### src/rtl/i2s_tx.sv
// i2s_tx: serializes stereo 16-bit samples as a Philips I2S stream (BCLK, LRCLK, SDATA) to an external DAC.
// Latency: a captured sample goes out in the next frame; if the strobe lands on a frame boundary, it goes out in that frame.
// Backpressure: none. Samples are double-buffered. A second strobe before transmission overwrites the first and sets the sticky overrun flag.
//
// Ports:
//   clk          system clock
//   rst          synchronous reset, active-low
//   samp_clk     one-cycle sample strobe; sample_l/sample_r are valid while it is high
//   sample_l/r   two's-complement channel samples (mono sources drive both)
//   bclk         bit clock, clk / (2*CLK_DIV)
//   lrclk        word select, 0 = left, 1 = right, leads each channel MSB by one BCLK
//   sdata        serial data, MSB first, changes on the BCLK falling edge
//   frame_start  one-cycle pulse when the shift word is loaded
//   overrun      sticky: a held sample was overwritten before it was sent
module i2s_tx #(
  parameter int CLK_DIV = 32,
  parameter int WORD_W  = 16
) (
  input  logic              clk,
  input  logic              rst,
  input  logic              samp_clk,
  input  logic [WORD_W-1:0] sample_l,
  input  logic [WORD_W-1:0] sample_r,
  output logic              bclk,
  output logic              lrclk,
  output logic              sdata,
  output logic              frame_start,
  output logic              overrun
);

  localparam int FRAME_W = 2 * WORD_W;
  localparam int DIV_W   = (CLK_DIV > 1) ? $clog2(CLK_DIV) : 1;
  localparam int BIT_W   = $clog2(FRAME_W);

  localparam logic [DIV_W-1:0] DIV_LAST = DIV_W'(CLK_DIV - 1);
  localparam logic [BIT_W-1:0] BIT_LAST = BIT_W'(FRAME_W - 1);
  localparam logic [BIT_W-1:0] LR_LO    = BIT_W'(WORD_W - 1);
  localparam logic [BIT_W-1:0] LR_HI    = BIT_W'(FRAME_W - 2);

  // Divider and bit position
  logic [DIV_W-1:0]   r_div_cnt;
  logic [BIT_W-1:0]   r_bit_cnt;

  // Sample double buffer: holding registers feed the shift word at each frame boundary
  logic [WORD_W-1:0]  r_hold_l;
  logic [WORD_W-1:0]  r_hold_r;
  logic [FRAME_W-1:0] r_shift;
  logic               r_pending;

  // Registered outputs
  logic               r_bclk;
  logic               r_lrclk;
  logic               r_sdata;
  logic               r_frame_start;
  logic               r_overrun;

  logic               w_div_wrap;
  logic               w_fall;
  logic [BIT_W-1:0]   w_bit_next;
  logic               w_boundary;
  logic [FRAME_W-1:0] w_load_word;
  logic [BIT_W-1:0]   w_bit_idx;
  logic               w_tx_bit;
  logic               w_lr_next;

  assign w_div_wrap = (r_div_cnt == DIV_LAST);
  // A falling edge is the divider wrap while bclk is currently high
  assign w_fall     = w_div_wrap & r_bclk;
  assign w_bit_next = (r_bit_cnt == BIT_LAST) ? '0 : r_bit_cnt + BIT_W'(1);
  assign w_boundary = w_fall & (w_bit_next == '0);

  // A strobe in the boundary cycle bypasses the holding registers, so it goes out in this frame
  assign w_load_word = samp_clk ? {sample_l, sample_r} : {r_hold_l, r_hold_r};

  // Bit n of the frame carries shift-word bit (FRAME_W-1-n); at the boundary use the word being loaded
  assign w_bit_idx = BIT_LAST - w_bit_next;
  assign w_tx_bit  = w_boundary ? w_load_word[FRAME_W-1] : r_shift[w_bit_idx];

  // lrclk switches one bit early, on the last bit of the previous channel
  assign w_lr_next = (w_bit_next >= LR_LO) && (w_bit_next <= LR_HI);

  always_ff @(posedge clk) begin
    if (!rst) begin
      r_div_cnt     <= '0;
      r_bit_cnt     <= BIT_LAST;
      r_hold_l      <= '0;
      r_hold_r      <= '0;
      r_shift       <= '0;
      r_pending     <= 1'b0;
      r_bclk        <= 1'b0;
      r_lrclk       <= 1'b0;
      r_sdata       <= 1'b0;
      r_frame_start <= 1'b0;
      r_overrun     <= 1'b0;
    end else begin
      r_frame_start <= 1'b0;

      if (w_div_wrap) begin
        r_div_cnt <= '0;
        r_bclk    <= ~r_bclk;
      end else begin
        r_div_cnt <= r_div_cnt + DIV_W'(1);
      end

      if (w_fall) begin
        r_bit_cnt <= w_bit_next;
        r_sdata   <= w_tx_bit;
        r_lrclk   <= w_lr_next;
      end

      if (w_boundary) begin
        r_shift       <= w_load_word;
        r_frame_start <= 1'b1;
      end

      // Holding registers always track the latest strobe, so a slow source repeats its last word
      if (samp_clk) begin
        r_hold_l <= sample_l;
        r_hold_r <= sample_r;
      end

      if (w_boundary) begin
        r_pending <= 1'b0;
      end else if (samp_clk) begin
        r_pending <= 1'b1;
        if (r_pending) begin
          r_overrun <= 1'b1;
        end
      end
    end
  end

  assign bclk        = r_bclk;
  assign lrclk       = r_lrclk;
  assign sdata       = r_sdata;
  assign frame_start = r_frame_start;
  assign overrun     = r_overrun;

endmodule

### config.mk
export PLATFORM = asap7
export DESIGN_NAME = i2s_tx
export DESIGN_NICKNAME = d
export VERILOG_FILES = /design/src/rtl/i2s_tx.sv
export SDC_FILE = /design/constraint.sdc
export NUM_CORES = 1
export LEC_CHECK = 0
export BUFFER_PORTS_ARGS = -buffer_cell BUFx3_ASAP7_75t_R
export CORE_ASPECT_RATIO = 1.5
export CORE_MARGIN = 2
export CORE_UTILIZATION = 55
export CORNER = TC
export DETAILED_ROUTE_END_ITERATION = 8
export PLACE_DENSITY = 0.77
export SETUP_SLACK_MARGIN = 5.0
export SLEW_MARGIN = 40
export SYNTH_ARGS = -nofsm -noshare
export SYNTH_HDL_FRONTEND = slang
export SYNTH_SLANG_ARGS = --single-unit
### constraint.sdc
# times in ps, capacitances in fF
create_clock -name clk -period 673 [get_ports clk]
set_input_delay 134.6 -clock clk [delete_from_list [all_inputs] [get_ports clk]]
set_output_delay 134.6 -clock clk [all_outputs]
set_load 3 [all_outputs]
-- After elaboration in Yosys (flattened, before gate mapping)
Index checks and enable logic that the tools add are counted.
- register bits: 80
- input bits: 35
- logic and storage cells: 35
- add/sub/neg operators: 3
- order comparisons: 3
- equality and inequality tests: 2
- mux-type cells: 6
- bitwise logic cells: 5
- reductions and logical operators: 5
- operators by type and width (cell ; count):
    32-bit two-way mux ; 1
    5-bit by 1-bit adder with 5-bit output (second input constant) ; 2
    5-bit equality test (second input constant) ; 2
    5-bit by 6-bit less-than comparator with 1-bit output (second input constant) ; 1
    1-bit binary-select mux with 5-bit select ; 1
    5-bit by 4-bit greater-or-equal comparator with 1-bit output (second input constant) ; 1
    5-bit <= comparator (second input constant) ; 1
    5-bit logical NOT ; 1
    5-bit two-way mux ; 1
    5-bit subtractor (first input constant) ; 1
    2-bit OR reduction ; 2
    1-bit two-way mux ; 3
    1-bit inverter ; 3
    3-bit AND reduction ; 1
    1-bit AND ; 2
    1-bit logical AND ; 1

-- Longest topological paths before layout
Gate-level depths: netlist of the first run.
- depth after elaboration: 6
- gate-level depth with buffers: 9
- gate-level depth less buffers: 7

-- Worst setup path before layout of the first run
No wires, ideal clock.
- path type: in2reg
- start point: in samp_clk
- end point: reg r_shift[0]
- arrival time: 299.9 ps
- required time: 652.9 ps
- path slack: 353.0 ps
- cell stages on the path: 5
- buffers on the path: 2
- cells stage by stage: INVx1 -> BUFx2 -> BUFx2 -> OA21x2 -> OA211x2
- word-level cells in the longest chain between the ends: 1
- RTL lines (element ; RTL line ; RTL):
    start, declared ; 21 ; input logic samp_clk,
    32-bit two-way mux ; 73 ; assign w_load_word = samp_clk ? {sample_l, sample_r} : {r_hold_l, r_hold_r};
    end signal, assigned ; 112 ; r_shift <= w_load_word;
    end, declared ; 47 ; logic [FRAME_W-1:0] r_shift;
Every way passes these cells.
A chain may end at the register's enable or synchronous reset.

-- Final worst setup path of the first run
- start point: reg r_div_cnt[0]
- end point: reg r_shift[20]
- word-level cells in the longest chain between the ends: 3
- RTL lines (element ; RTL line ; RTL):
    start, declared ; 41 ; logic [DIV_W-1:0] r_div_cnt;
    start signal, assigned ; 102 ; r_div_cnt <= r_div_cnt + DIV_W'(1);
    5-bit equality test ; 66 ; assign w_div_wrap = (r_div_cnt == DIV_LAST);
    1-bit AND ; 68 ; assign w_fall = w_div_wrap & r_bclk;
    1-bit AND ; 70 ; assign w_boundary = w_fall & (w_bit_next == '0);
Every way passes these cells.

==> impl_metrics.yaml, run 1 <==
route:
  via_count: 3142
  drtIter0Drc: 150
  wl_m2_um: 309
  wl_per_cell_um: 1.617
  m3_length_um: 403
  drc: 0
  wl_m4_um: 46
  drtPass1Iterations: 4
  via_per_inst: 6.271
  wl_um: 810
  ant_nets: 0
worst_setup_path:
  r2r_cells: 9
  cp-end-kind: "register"
  r2r-end: "r_shift[20]$_SDFFE_PN0P_"
  regToRegSetupSlack_ps: 258
  r2r_start: "r_div_cnt[0]$_SDFF_PP0_"
  critical_path_arrival_ps: 467
  crit_type: "register to register"
  start_kind: "register"
  critPathMaxFanout: 29
  worstPathRequired_ps: 724
pwr:
  clockPowerShare_pct: 32.7
  powerDensity_mw_per_mm2: 4391
  peakVddDrop_mv: 1.780
  comb_power_share_pct: 9.7
  p_sw_share_pct: 23.89
  power.leakage_nw: 55.72
  p_sw_w: 0.00006082
  power.total_w: 0.0002546
  p_int_w: 0.0001937
  power_frac_seq_pct: 57.6
clocking:
  cts_tree: "built"
  clock-root-buffer: "BUFx4"
  cts_buffer_depth: 2
  htree_num_levels: 3
  postCtsHoldBufs: 0
  clk_latency_ps: 64
  cts_setup_buffers: 0
  ctsResizeCount: 0
  path_clk_slew_ps: 23
  cts.sinks: 80
  numCtsBuffers: 9
hold_path:
  min_path_type: "register to register"
  worst_hold_path.num_cells: 2
  hold_end: "r_div_cnt[2]$_SDFF_PP0_"
  hold_path_startpoint: "r_div_cnt[2]$_SDFF_PP0_"
timing:
  final-max-slew-violation-count: 0
  final.setup.tns_ps: 0
  rsz0062_at_grt: "no"
  slew_headroom_pct: 39.80
  setup_ws_ps: 257.7
  hold_viol: 0
  final.period_utilization_pct: 61.71
  max_freq_mhz: 2408
  min_period_ps: 415.3
  skew_ps: 4.116
  setup_violations: 0
  tightest_slew_ps: 192.6
layout:
  final_nets: 445
  area.growth.synth_to_final_pct: 10.97
  fill_cells: 529
  drive_gt1_share_pct: 46.99
  diodes: 0
synthesis:
  synthTopCellsByArea: "DFFHQNx1 (45%), NAND2x1 (12%), OA211x2 (7.8%)"
  avgSynthCellArea_um2: 0.1357
  synth_comb_area_leader: "simple AND/OR/NAND/NOR gates"
  synthAdderAreaFrac_pct: 0
  syn-cell-area_um2: 52.24
  synthTopCellsByCount: "DFFHQNx1 (80), NAND2x1 (69), AND2x2 (42), OA21x2 (37), OA211x2 (35)"
  ys.flop_type: "DFFHQNx1"
  synthXorXnorAreaFrac_pct: 1.228
  post-synth-top-count-cell: "DFFHQNx1"
  synthSimpleGateAreaFrac_pct: 24.84
  synth_nets: 420
  synth_top_area_share_pct: 44.66
  synth-seq-area-share_pct: 44.66
  yosysTopAreaCell: "DFFHQNx1"
  ys_types: 29
  synth_compound_area_share_pct: 22.75
  synth_cells: 385
  synth_async_sr_flop_share_pct: 0
  yosysWarnings: 1
  yosys_register_bits: 80
die:
  io_pins: 40
  die_area_um2: 190.5
  coreArea_um2: 91.53
  fp.dieH_um: 15.94
  fp.dieW_um: 11.96
  rows: 43
  start_util_pct: 57.07
run_status:
  status: "finished, final reports clean"
place:
  dp_worst_setup_slack_ps: 258.2
  numPortBuffers: 39
  place_hpwl_um: 571.3
  gp_congestion: 0.5530
global_route:
  grt_use_total_pct: 5.517
  first_global_vias: 3006
  grt_overflow: 0
  grt_pass1_wl_um: 1365
  grt_max_degree: 78
run:
  maxCapViolations: 0
-- how the worst max path moves through the flow --
stage / start / to / slack [ps] / cells past startpoint
detailed placement: r_div_cnt[0]$_SDFF_PP0_ / r_shift[27]$_SDFFE_PN0P_ / 258 / 7
finish: r_div_cnt[0]$_SDFF_PP0_ / r_shift[20]$_SDFFE_PN0P_ / 258 / 9
floorplan: samp_clk / r_shift[0]$_SDFFE_PN0P_ / 353 / 5
global route: r_div_cnt[0]$_SDFF_PP0_ / r_shift[24]$_SDFFE_PN0P_ / 247 / 9
CTS: r_div_cnt[0]$_SDFF_PP0_ / r_shift[27]$_SDFFE_PN0P_ / 254 / 7
global placement: r_div_cnt[0]$_SDFF_PP0_ / r_shift[5]$_SDFFE_PN0P_ / 266 / 7
-- worst max-delay path: stages, from the launching register on --
cell and delay, ps:
DFFHQNx1 67, OR3x1 44, OR2x2 32, OR3x1 67, OR3x1 44, BUFx3 29, BUFx16f 29, BUFx16f 32
NAND2x1 14, OA211x2 28
-- layout make-up --
class | instances | area [um^2] | share of cell area (%)
multi-input cells | 258 | 25.50 | 43.99
clock inverters | 4 | 0.3208 | 0.5533
clock buffers | 12 | 1.268 | 2.188
well taps | 86 | 2.508 | 4.326
repair buffers | 43 | 4.228 | 7.294
inverters | 18 | 0.8165 | 1.408
flip-flops and latches | 80 | 23.33 | 40.24
-- power groups by stage --
stage / logic, W / clock network [W] / registers (W)
5_1_grt: 0.0000260 / 0.0000885 / 0.000147
3_3_place_gp: 0.0000246 / 0 / 0.000152
2_1_floorplan: 0.0000192 / 0 / 0.000152
6_report: 0.0000246 / 0.0000834 / 0.000147
4_1_cts: 0.0000248 / 0.0000845 / 0.000147
3_5_place_dp: 0.0000247 / 0 / 0.000152
-- state kept, by name (all words and copies together) (netlist names) --
signal,cells
lrclk,1
r_div_cnt,5
overrun,1
r_shift,32
r_hold_l,16
sdata,1
bclk,1
frame_start,1
r_bit_cnt,5
r_hold_r,16
r_pending,1
-- layout by cell type (no fill, tap or decap), types with 4 or more instances in the layout --
cell,netlist,layout
NOR2x1,4,4
OA21x2,37,37
AND2x2,42,42
BUFx3,3,41
BUFx4,0,9
NAND2x1,69,69
AND3x1,9,9
AO21x1,16,16
OR2x2,12,12
OA211x2,35,35
OAI21x1,6,6
INVx1,17,16
OR3x1,10,10
DFFHQNx1,80,80
-- cells by family after synthesis --
kind of cell | Yosys count
AND/OR/NAND/NOR | 148
AO/OA/AOI/OAI | 106
flip-flops | 80
buffers and inverters | 47
XOR/XNOR | 4
-- metrics by stage --
step / cell area, um^2 / utilization, % / hold slack (ps) / instances
finish: 57.97 / 63.33 / 66.42 / 501
global route: 57.97 / 63.33 / 69.45 / 501
CTS: 57.33 / 62.63 / 66.31 / 499
detailed placement: 55.74 / 60.90 / 66.39 / 483
global placement: 55.74 / 60.90 / 66.31 / 483
floorplan: 52.24 / - / 64.36 / 385
-- layer usage --
| layer | global-route usage (%) | up-vias | share of wire [%] |
|---|---|---|---|
| M7 | 0 | - | 0 |
| M6 | 0 | 0 | 0 |
| M5 | 2.799 | 0 | 6.2 |
| M4 | 2.468 | 39 | 5.7 |
| M3 | 10.64 | 88 | 50 |
| M2 | 11.19 | 1675 | 38 |
| M1 | - | 1340 | - |
(Power assumes the default switching activity.)
==> inputs of run 2 (changes only) <==
--- a/config.mk
+++ b/config.mk
@@ -8,7 +8,7 @@
 export BUFFER_PORTS_ARGS = -buffer_cell BUFx3_ASAP7_75t_R
 export CORE_ASPECT_RATIO = 1.5
 export CORE_MARGIN = 2
-export CORE_UTILIZATION = 55
+export CORE_UTILIZATION = 53
 export CORNER = TC
 export DETAILED_ROUTE_END_ITERATION = 8
 export PLACE_DENSITY = 0.77
==> constraint.sdc (replaced) <==
# times in ps, capacitances in fF
create_clock -name clk -period 380 [get_ports clk]
set_input_delay 76 -clock clk [delete_from_list [all_inputs] [get_ports clk]]
set_output_delay 76 -clock clk [all_outputs]
set_load 3 [all_outputs]
==> run 2 against run 1 <==
Against the previous run:
- sequential share of layout area fell by 0.24 points
- clock power rose by 110%
- global-route usage fell by 0.23 points
- clock skew fell by 0.24 ps
- core utilization fell by 2.3 points
- combinational power rose by 78%
- maximum frequency rose by 14%
- clock-buffer cell count rose by 4
- via count rose by 1.7%
- hold slack got worse by 23 ps
- register-to-register slack got worse by 240 ps
- setup slack got worse by 240 ps
- critical path type unchanged
- critical endpoint is now r_shift[27]$_SDFFE_PN0P_
- largest power group unchanged
==> impl_metrics.yaml, run 2 (same netlist as run 1, synthesis figures left out) <==
layout:
  layout_commonest_cell: "DFFHQNx1"
  layout_common_cells: "DFFHQNx1 (80), NAND2x1 (69), BUFx3 (44)"
  final_nets: 448
  diodes: 0
  largest_register_ffs: 32
  final_cells: 506
  multi_input_area_um2: 25.50
  largest_register: "r_shift"
  fill_cells: 515
  top_regs: "r_shift: 32 flops, r_hold_l: 16 flops, r_hold_r: 16 flops"
  seq_area_um2: 23.33
  drive_gt1_share_pct: 47.37
  area.growth.synth_to_final_pct: 11.64
timing:
  tightest_slew_ps: 197.9
  skew_ps: 3.876
  hold_viol: 0
  rsz0062_at_grt: "no"
  min_period_ps: 363.6
  final.period_utilization_pct: 95.69
  setup_violations: 0
  max_freq_mhz: 2750
  final-max-slew-violation-count: 0
  slew_headroom_pct: 38.16
  final.setup.tns_ps: 0
worst_setup_path:
  critPathMaxStageDelay_ps: 67
  crit_slowest_cell: "DFFHQNx1"
  start_kind: "register"
  regToRegSetupSlack_ps: 16
  worstPathRequired_ps: 438
  cp_cell_sequence: "OR3x1, OR2x2, OR3x1, OR3x1, BUFx6f, OR2x2, OA211x2"
  r2r_cells: 7
  critPathMaxFanout: 64
  critPathMostFrequentCell: "OR3x1"
  critical_path_arrival_ps: 421
  critPathLaunch: "r_div_cnt[0]$_SDFF_PP0_"
  cp-end-kind: "register"
  crit_end: "r_shift[27]$_SDFFE_PN0P_"
  r2r-end: "r_shift[27]$_SDFFE_PN0P_"
  r2r_start: "r_div_cnt[0]$_SDFF_PP0_"
  crit_type: "register to register"
pwr:
  p_sw_w: 0.0001041
  p_sw_share_pct: 21.96
  power_frac_seq_pct: 54.7
  comb_power_share_pct: 9.3
  p_int_w: 0.0003700
  power.leakage_nw: 55.57
  powerDensity_mw_per_mm2: 8130
  clockPowerShare_pct: 36.0
  peakVddDrop_mv: 1.955
global_route:
  grt_pass1_wl_um: 1374
  grt_overflow: 0
  grt_max_degree: 78
  first_global_vias: 3120
  grt_use_total_pct: 5.286
clocking:
  clock-root-buffer: "BUFx4"
  postCtsHoldBufs: 0
  clk_latency_ps: 64
  cts.sinks: 80
  htree_num_levels: 3
  cts_tree: "built"
  cts_buffer_depth: 2
  ctsResizeCount: 0
  cts_setup_buffers: 0
  path_clk_slew_ps: 24
  numCtsBuffers: 9
route:
  via_count: 3194
  wl_um: 806
  via_per_inst: 6.312
  wl_per_cell_um: 1.593
  drtPass1Iterations: 2
  drc: 0
  ant_nets: 0
  drtIter0Drc: 69
hold_path:
  min_path_type: "primary input to register"
run:
  maxCapViolations: 0
die:
  rows: 44
  die_area_um2: 195.6
  io_pins: 40
  fp.dieH_um: 16.16
  fp.dieW_um: 12.11
  coreArea_um2: 95.59
  start_util_pct: 54.65
place:
  place_hpwl_um: 576.6
  gp_congestion: 0.5374
  numPortBuffers: 39
  dp_cells: 490
run_status:
  status: "finished, final reports clean"
-- run 2: changes by cell type in the layout (fill, tap and decap cells not counted) --
cell     previous run  this run
BUFx10              0         3
BUFx16f             2         0
BUFx3              41        44
BUFx4f              3         5
BUFx6f              0         1
INVx3               3         0
INVx5               1         0
-- run 2: cell type report --
cell class	instances	share of cell area, %
clock buffers	16	3.275
inverters	18	1.400
multi-input cells	258	43.72
flip-flops and latches	80	40.00
well taps	88	4.400
repair buffers	46	7.200
-- run 2: metal layers --
| metal | vias to the layer above | track usage (%) | wire length, um |
|---|---|---|---|
| M1 | 1346 | - | - |
| M2 | 1695 | 10.29 | 301 |
| M3 | 113 | 10.28 | 398 |
| M4 | 40 | 1.704 | 44 |
| M5 | 0 | 3.646 | 60 |
| M6 | 0 | 0 | 0 |
| M7 | - | 0 | 0 |
-- run 2: critical path, delay by kind of cell, from the launching register on --
family | cells | cell delay (ps)
flops | 1 | 67
buf+inv | 1 | 32
simple gates | 5 | 185
compound gates | 1 | 36
-- run 2: power by group through the flow --
stage          Combinational (W)  Sequential [W]  Clock [W]
2_1_floorplan          0.0000340        0.000270          0
4_1_cts                0.0000442        0.000260   0.000173
5_1_grt                0.0000463        0.000260   0.000181
3_5_place_dp           0.0000439        0.000270          0
6_report               0.0000439        0.000260   0.000171
3_3_place_gp           0.0000438        0.000270          0
-- run 2: metrics by stage --
step,power [W],cell area (um^2),utilization (%),hold slack (ps),worst slack (ps)
3_3_place_gp,0.0003136,56.41,59.01,66.16,52.78
5_1_grt,0.0004870,58.32,61.01,38.61,19.18
4_1_cts,0.0004765,58.32,61.01,41.66,41.99
2_1_floorplan,0.0003036,52.24,-,64.36,76.12
3_5_place_dp,0.0003139,56.41,59.01,67.67,46.79
6_report,0.0004742,58.32,61.01,43.52,16.38
-- run 2: worst min-delay path by stage --
| stage | start | to | cells past startpoint |
|---|---|---|---|
| 6_report | samp_clk | r_pending$_SDFFE_PP0P_ | 2 |
| 5_1_grt | samp_clk | r_pending$_SDFFE_PP0P_ | 2 |
| 4_1_cts | samp_clk | r_pending$_SDFFE_PP0P_ | 2 |
| 3_5_place_dp | r_div_cnt[2]$_SDFF_PP0_ | r_div_cnt[2]$_SDFF_PP0_ | 2 |
| 3_3_place_gp | r_div_cnt[2]$_SDFF_PP0_ | r_div_cnt[2]$_SDFF_PP0_ | 2 |
| 2_1_floorplan | r_div_cnt[2]$_SDFF_PP0_ | r_div_cnt[2]$_SDFF_PP0_ | 2 |
==> inputs of run 3 (changes only) <==
--- a/config.mk
+++ b/config.mk
@@ -6,7 +6,8 @@
 export NUM_CORES = 1
 export LEC_CHECK = 0
 export BUFFER_PORTS_ARGS = -buffer_cell BUFx3_ASAP7_75t_R
-export CORE_ASPECT_RATIO = 1.5
+export CAP_MARGIN = 20
+export CORE_ASPECT_RATIO = 1.4
 export CORE_MARGIN = 2
 export CORE_UTILIZATION = 53
 export CORNER = TC
==> run 3 against run 2 <==
Against the previous run:
- clock-buffer cell count fell by 5
- die area is 0.27% lower
- core utilization up 0.057 points
- critical path type unchanged
==> impl_metrics.yaml, run 3 (same netlist as run 1, synthesis figures left out) <==
run_status:
  status: "finished, final reports clean"
layout:
  largest_register: "r_shift"
  final_nets: 448
  layout_commonest_cell: "DFFHQNx1"
  largest_register_ffs: 32
  area.growth.synth_to_final_pct: 10.24
  layout_common_cells: "DFFHQNx1 (80), NAND2x1 (69), BUFx3 (45)"
  diodes: 0
  fin_area_um2: 57.59
  drive_gt1_share_pct: 47.12
  top_regs: "r_shift: 32 flops, r_hold_l: 16 flops, r_hold_r: 16 flops"
clocking:
  cts_buffer_depth: 2
  path_clk_slew_ps: 24
  cts_tree: "built"
  clk_latency_ps: 63
  clock-root-buffer: "BUFx4"
  cts_setup_buffers: 0
  ctsResizeCount: 0
  numCtsBuffers: 9
  postCtsHoldBufs: 0
  htree_num_levels: 3
  cts.sinks: 80
route:
  drtPass1Iterations: 6
  via_per_inst: 6.364
  wl_m2_um: 301
  m3_length_um: 388
  wl_per_cell_um: 1.608
  via_count: 3182
  drc: 0
  wl_m4_um: 56
  ant_nets: 0
  drtIter0Drc: 135
  wl_um: 804
timing:
  final.period_utilization_pct: 89.03
  hold_viol: 0
  max_freq_mhz: 2956
  final.setup.tns_ps: 0
  slew_headroom_pct: 43.34
  final-max-slew-violation-count: 0
  min_period_ps: 338.3
  rsz0062_at_grt: "no"
  setup_violations: 0
  tightest_slew_ps: 181.3
  skew_ps: 3.602
hold_path:
  hold_path_startpoint: "samp_clk"
  min_path_type: "primary input to register"
  worst_hold_path.num_cells: 2
  hold_end: "r_pending$_SDFFE_PP0P_"
worst_setup_path:
  critical_path_arrival_ps: 397
  regToRegSetupSlack_ps: 42
  cp_cell_sequence: "OR3x1, OR2x2, OR3x1, OR3x1, BUFx3, OR2x2, OA211x2"
  critPathMostFrequentCell: "OR3x1"
  worstPathRequired_ps: 439
  critPathMaxFanout: 32
  crit_type: "register to register"
  crit_family: "simple AND/OR/NAND/NOR gates"
  critPathBufInv: 1
  r2r-end: "r_shift[23]$_SDFFE_PN0P_"
  start_kind: "register"
  cp-end-kind: "register"
  critPathMaxStageDelay_ps: 67
  crit_slowest_cell: "DFFHQNx1"
  r2r_cells: 7
  r2r_start: "r_div_cnt[0]$_SDFF_PP0_"
global_route:
  grt_overflow: 0
  first_global_vias: 3067
  grt_max_degree: 78
  grt_pass1_wl_um: 1354
  grt_use_total_pct: 5.250
place:
  numPortBuffers: 39
  placed_area_um2: 56.18
  place_hpwl_um: 579.5
  gp_congestion: 0.5636
die:
  start_util_pct: 55.40
  die_area_um2: 195.1
  fp.dieW_um: 12.39
  rows: 42
  io_pins: 40
  fp.dieH_um: 15.75
  coreArea_um2: 94.30
run:
  maxCapViolations: 0
pwr:
  power.leakage_nw: 54.58
  peakVddDrop_mv: 2.498
  powerDensity_mw_per_mm2: 7706
run 3: changes by cell type in the layout (fill, tap and decap cells not counted):
cell | before | now
BUFx10 | 3 | 1
BUFx2 | 0 | 1
BUFx3 | 44 | 45
BUFx4f | 5 | 0
INVx3 | 0 | 3
run 3: how the worst max path moves through the flow:
stage                                  from                  endpoint  depth (start not counted)
floorplan           r_div_cnt[0]$_SDFF_PP0_  r_shift[26]$_SDFFE_PN0P_                          8
global placement    r_div_cnt[0]$_SDFF_PP0_  r_shift[23]$_SDFFE_PN0P_                          7
detailed placement  r_div_cnt[0]$_SDFF_PP0_  r_shift[27]$_SDFFE_PN0P_                          7
CTS                 r_div_cnt[0]$_SDFF_PP0_  r_shift[27]$_SDFFE_PN0P_                          7
global route        r_div_cnt[0]$_SDFF_PP0_  r_shift[27]$_SDFFE_PN0P_                          7
finish              r_div_cnt[0]$_SDFF_PP0_  r_shift[23]$_SDFFE_PN0P_                          7
run 3: metal layers:
layer | track usage, % | share of wire (%)
M2 | 10.61 | 37
M3 | 10.08 | 48
M4 | 1.918 | 7.0
M5 | 3.186 | 7.1
M6 | 0 | 0
M7 | 0 | 0
run 3: metrics by stage:
step	std cells	hold slack [ps]	power, W	worst slack, ps	util [%]
detailed placement	486	67.73	0.0003138	45.63	59.57
finish	500	43.09	0.0004438	41.68	61.07
global placement	486	66.41	0.0003134	52.61	59.57
floorplan	385	64.36	0.0003036	76.12	-
global route	500	39.47	0.0004560	29.84	61.07
CTS	500	41.74	0.0004466	39.82	61.07
run 3: report_power, final:
part	leakage [nW]	switching [W]	total (W)	internal (W)
clock	1.68	0.0000811	0.000140	0.0000594
combinational	35.1	0.0000179	0.0000437	0.0000258
sequential	17.8	0.00000387	0.000260	0.000256
total	54.6	0.000103	0.000444	0.000341
run 3: cell type report:
| class | instances | area [um^2] |
|---|---|---|
| Timing Repair Buffer | 46 | 4.082 |
| Clock inverter | 3 | 0.2187 |
| Tap cell | 84 | 2.449 |
| Sequential cell | 80 | 23.33 |
| Fill cell | 499 | 36.71 |
| Inverter | 18 | 0.8165 |
| Multi-Input combinational cell | 258 | 25.50 |
| Clock buffer | 11 | 1.196 |
run 3: worst register-to-register path, stage by stage (launching register included):
cell	delay [ps]
DFFHQNx1	67
OR3x1	46
OR2x2	33
OR3x1	34
OR3x1	33
BUFx3	42
OR2x2	45
OA211x2	34
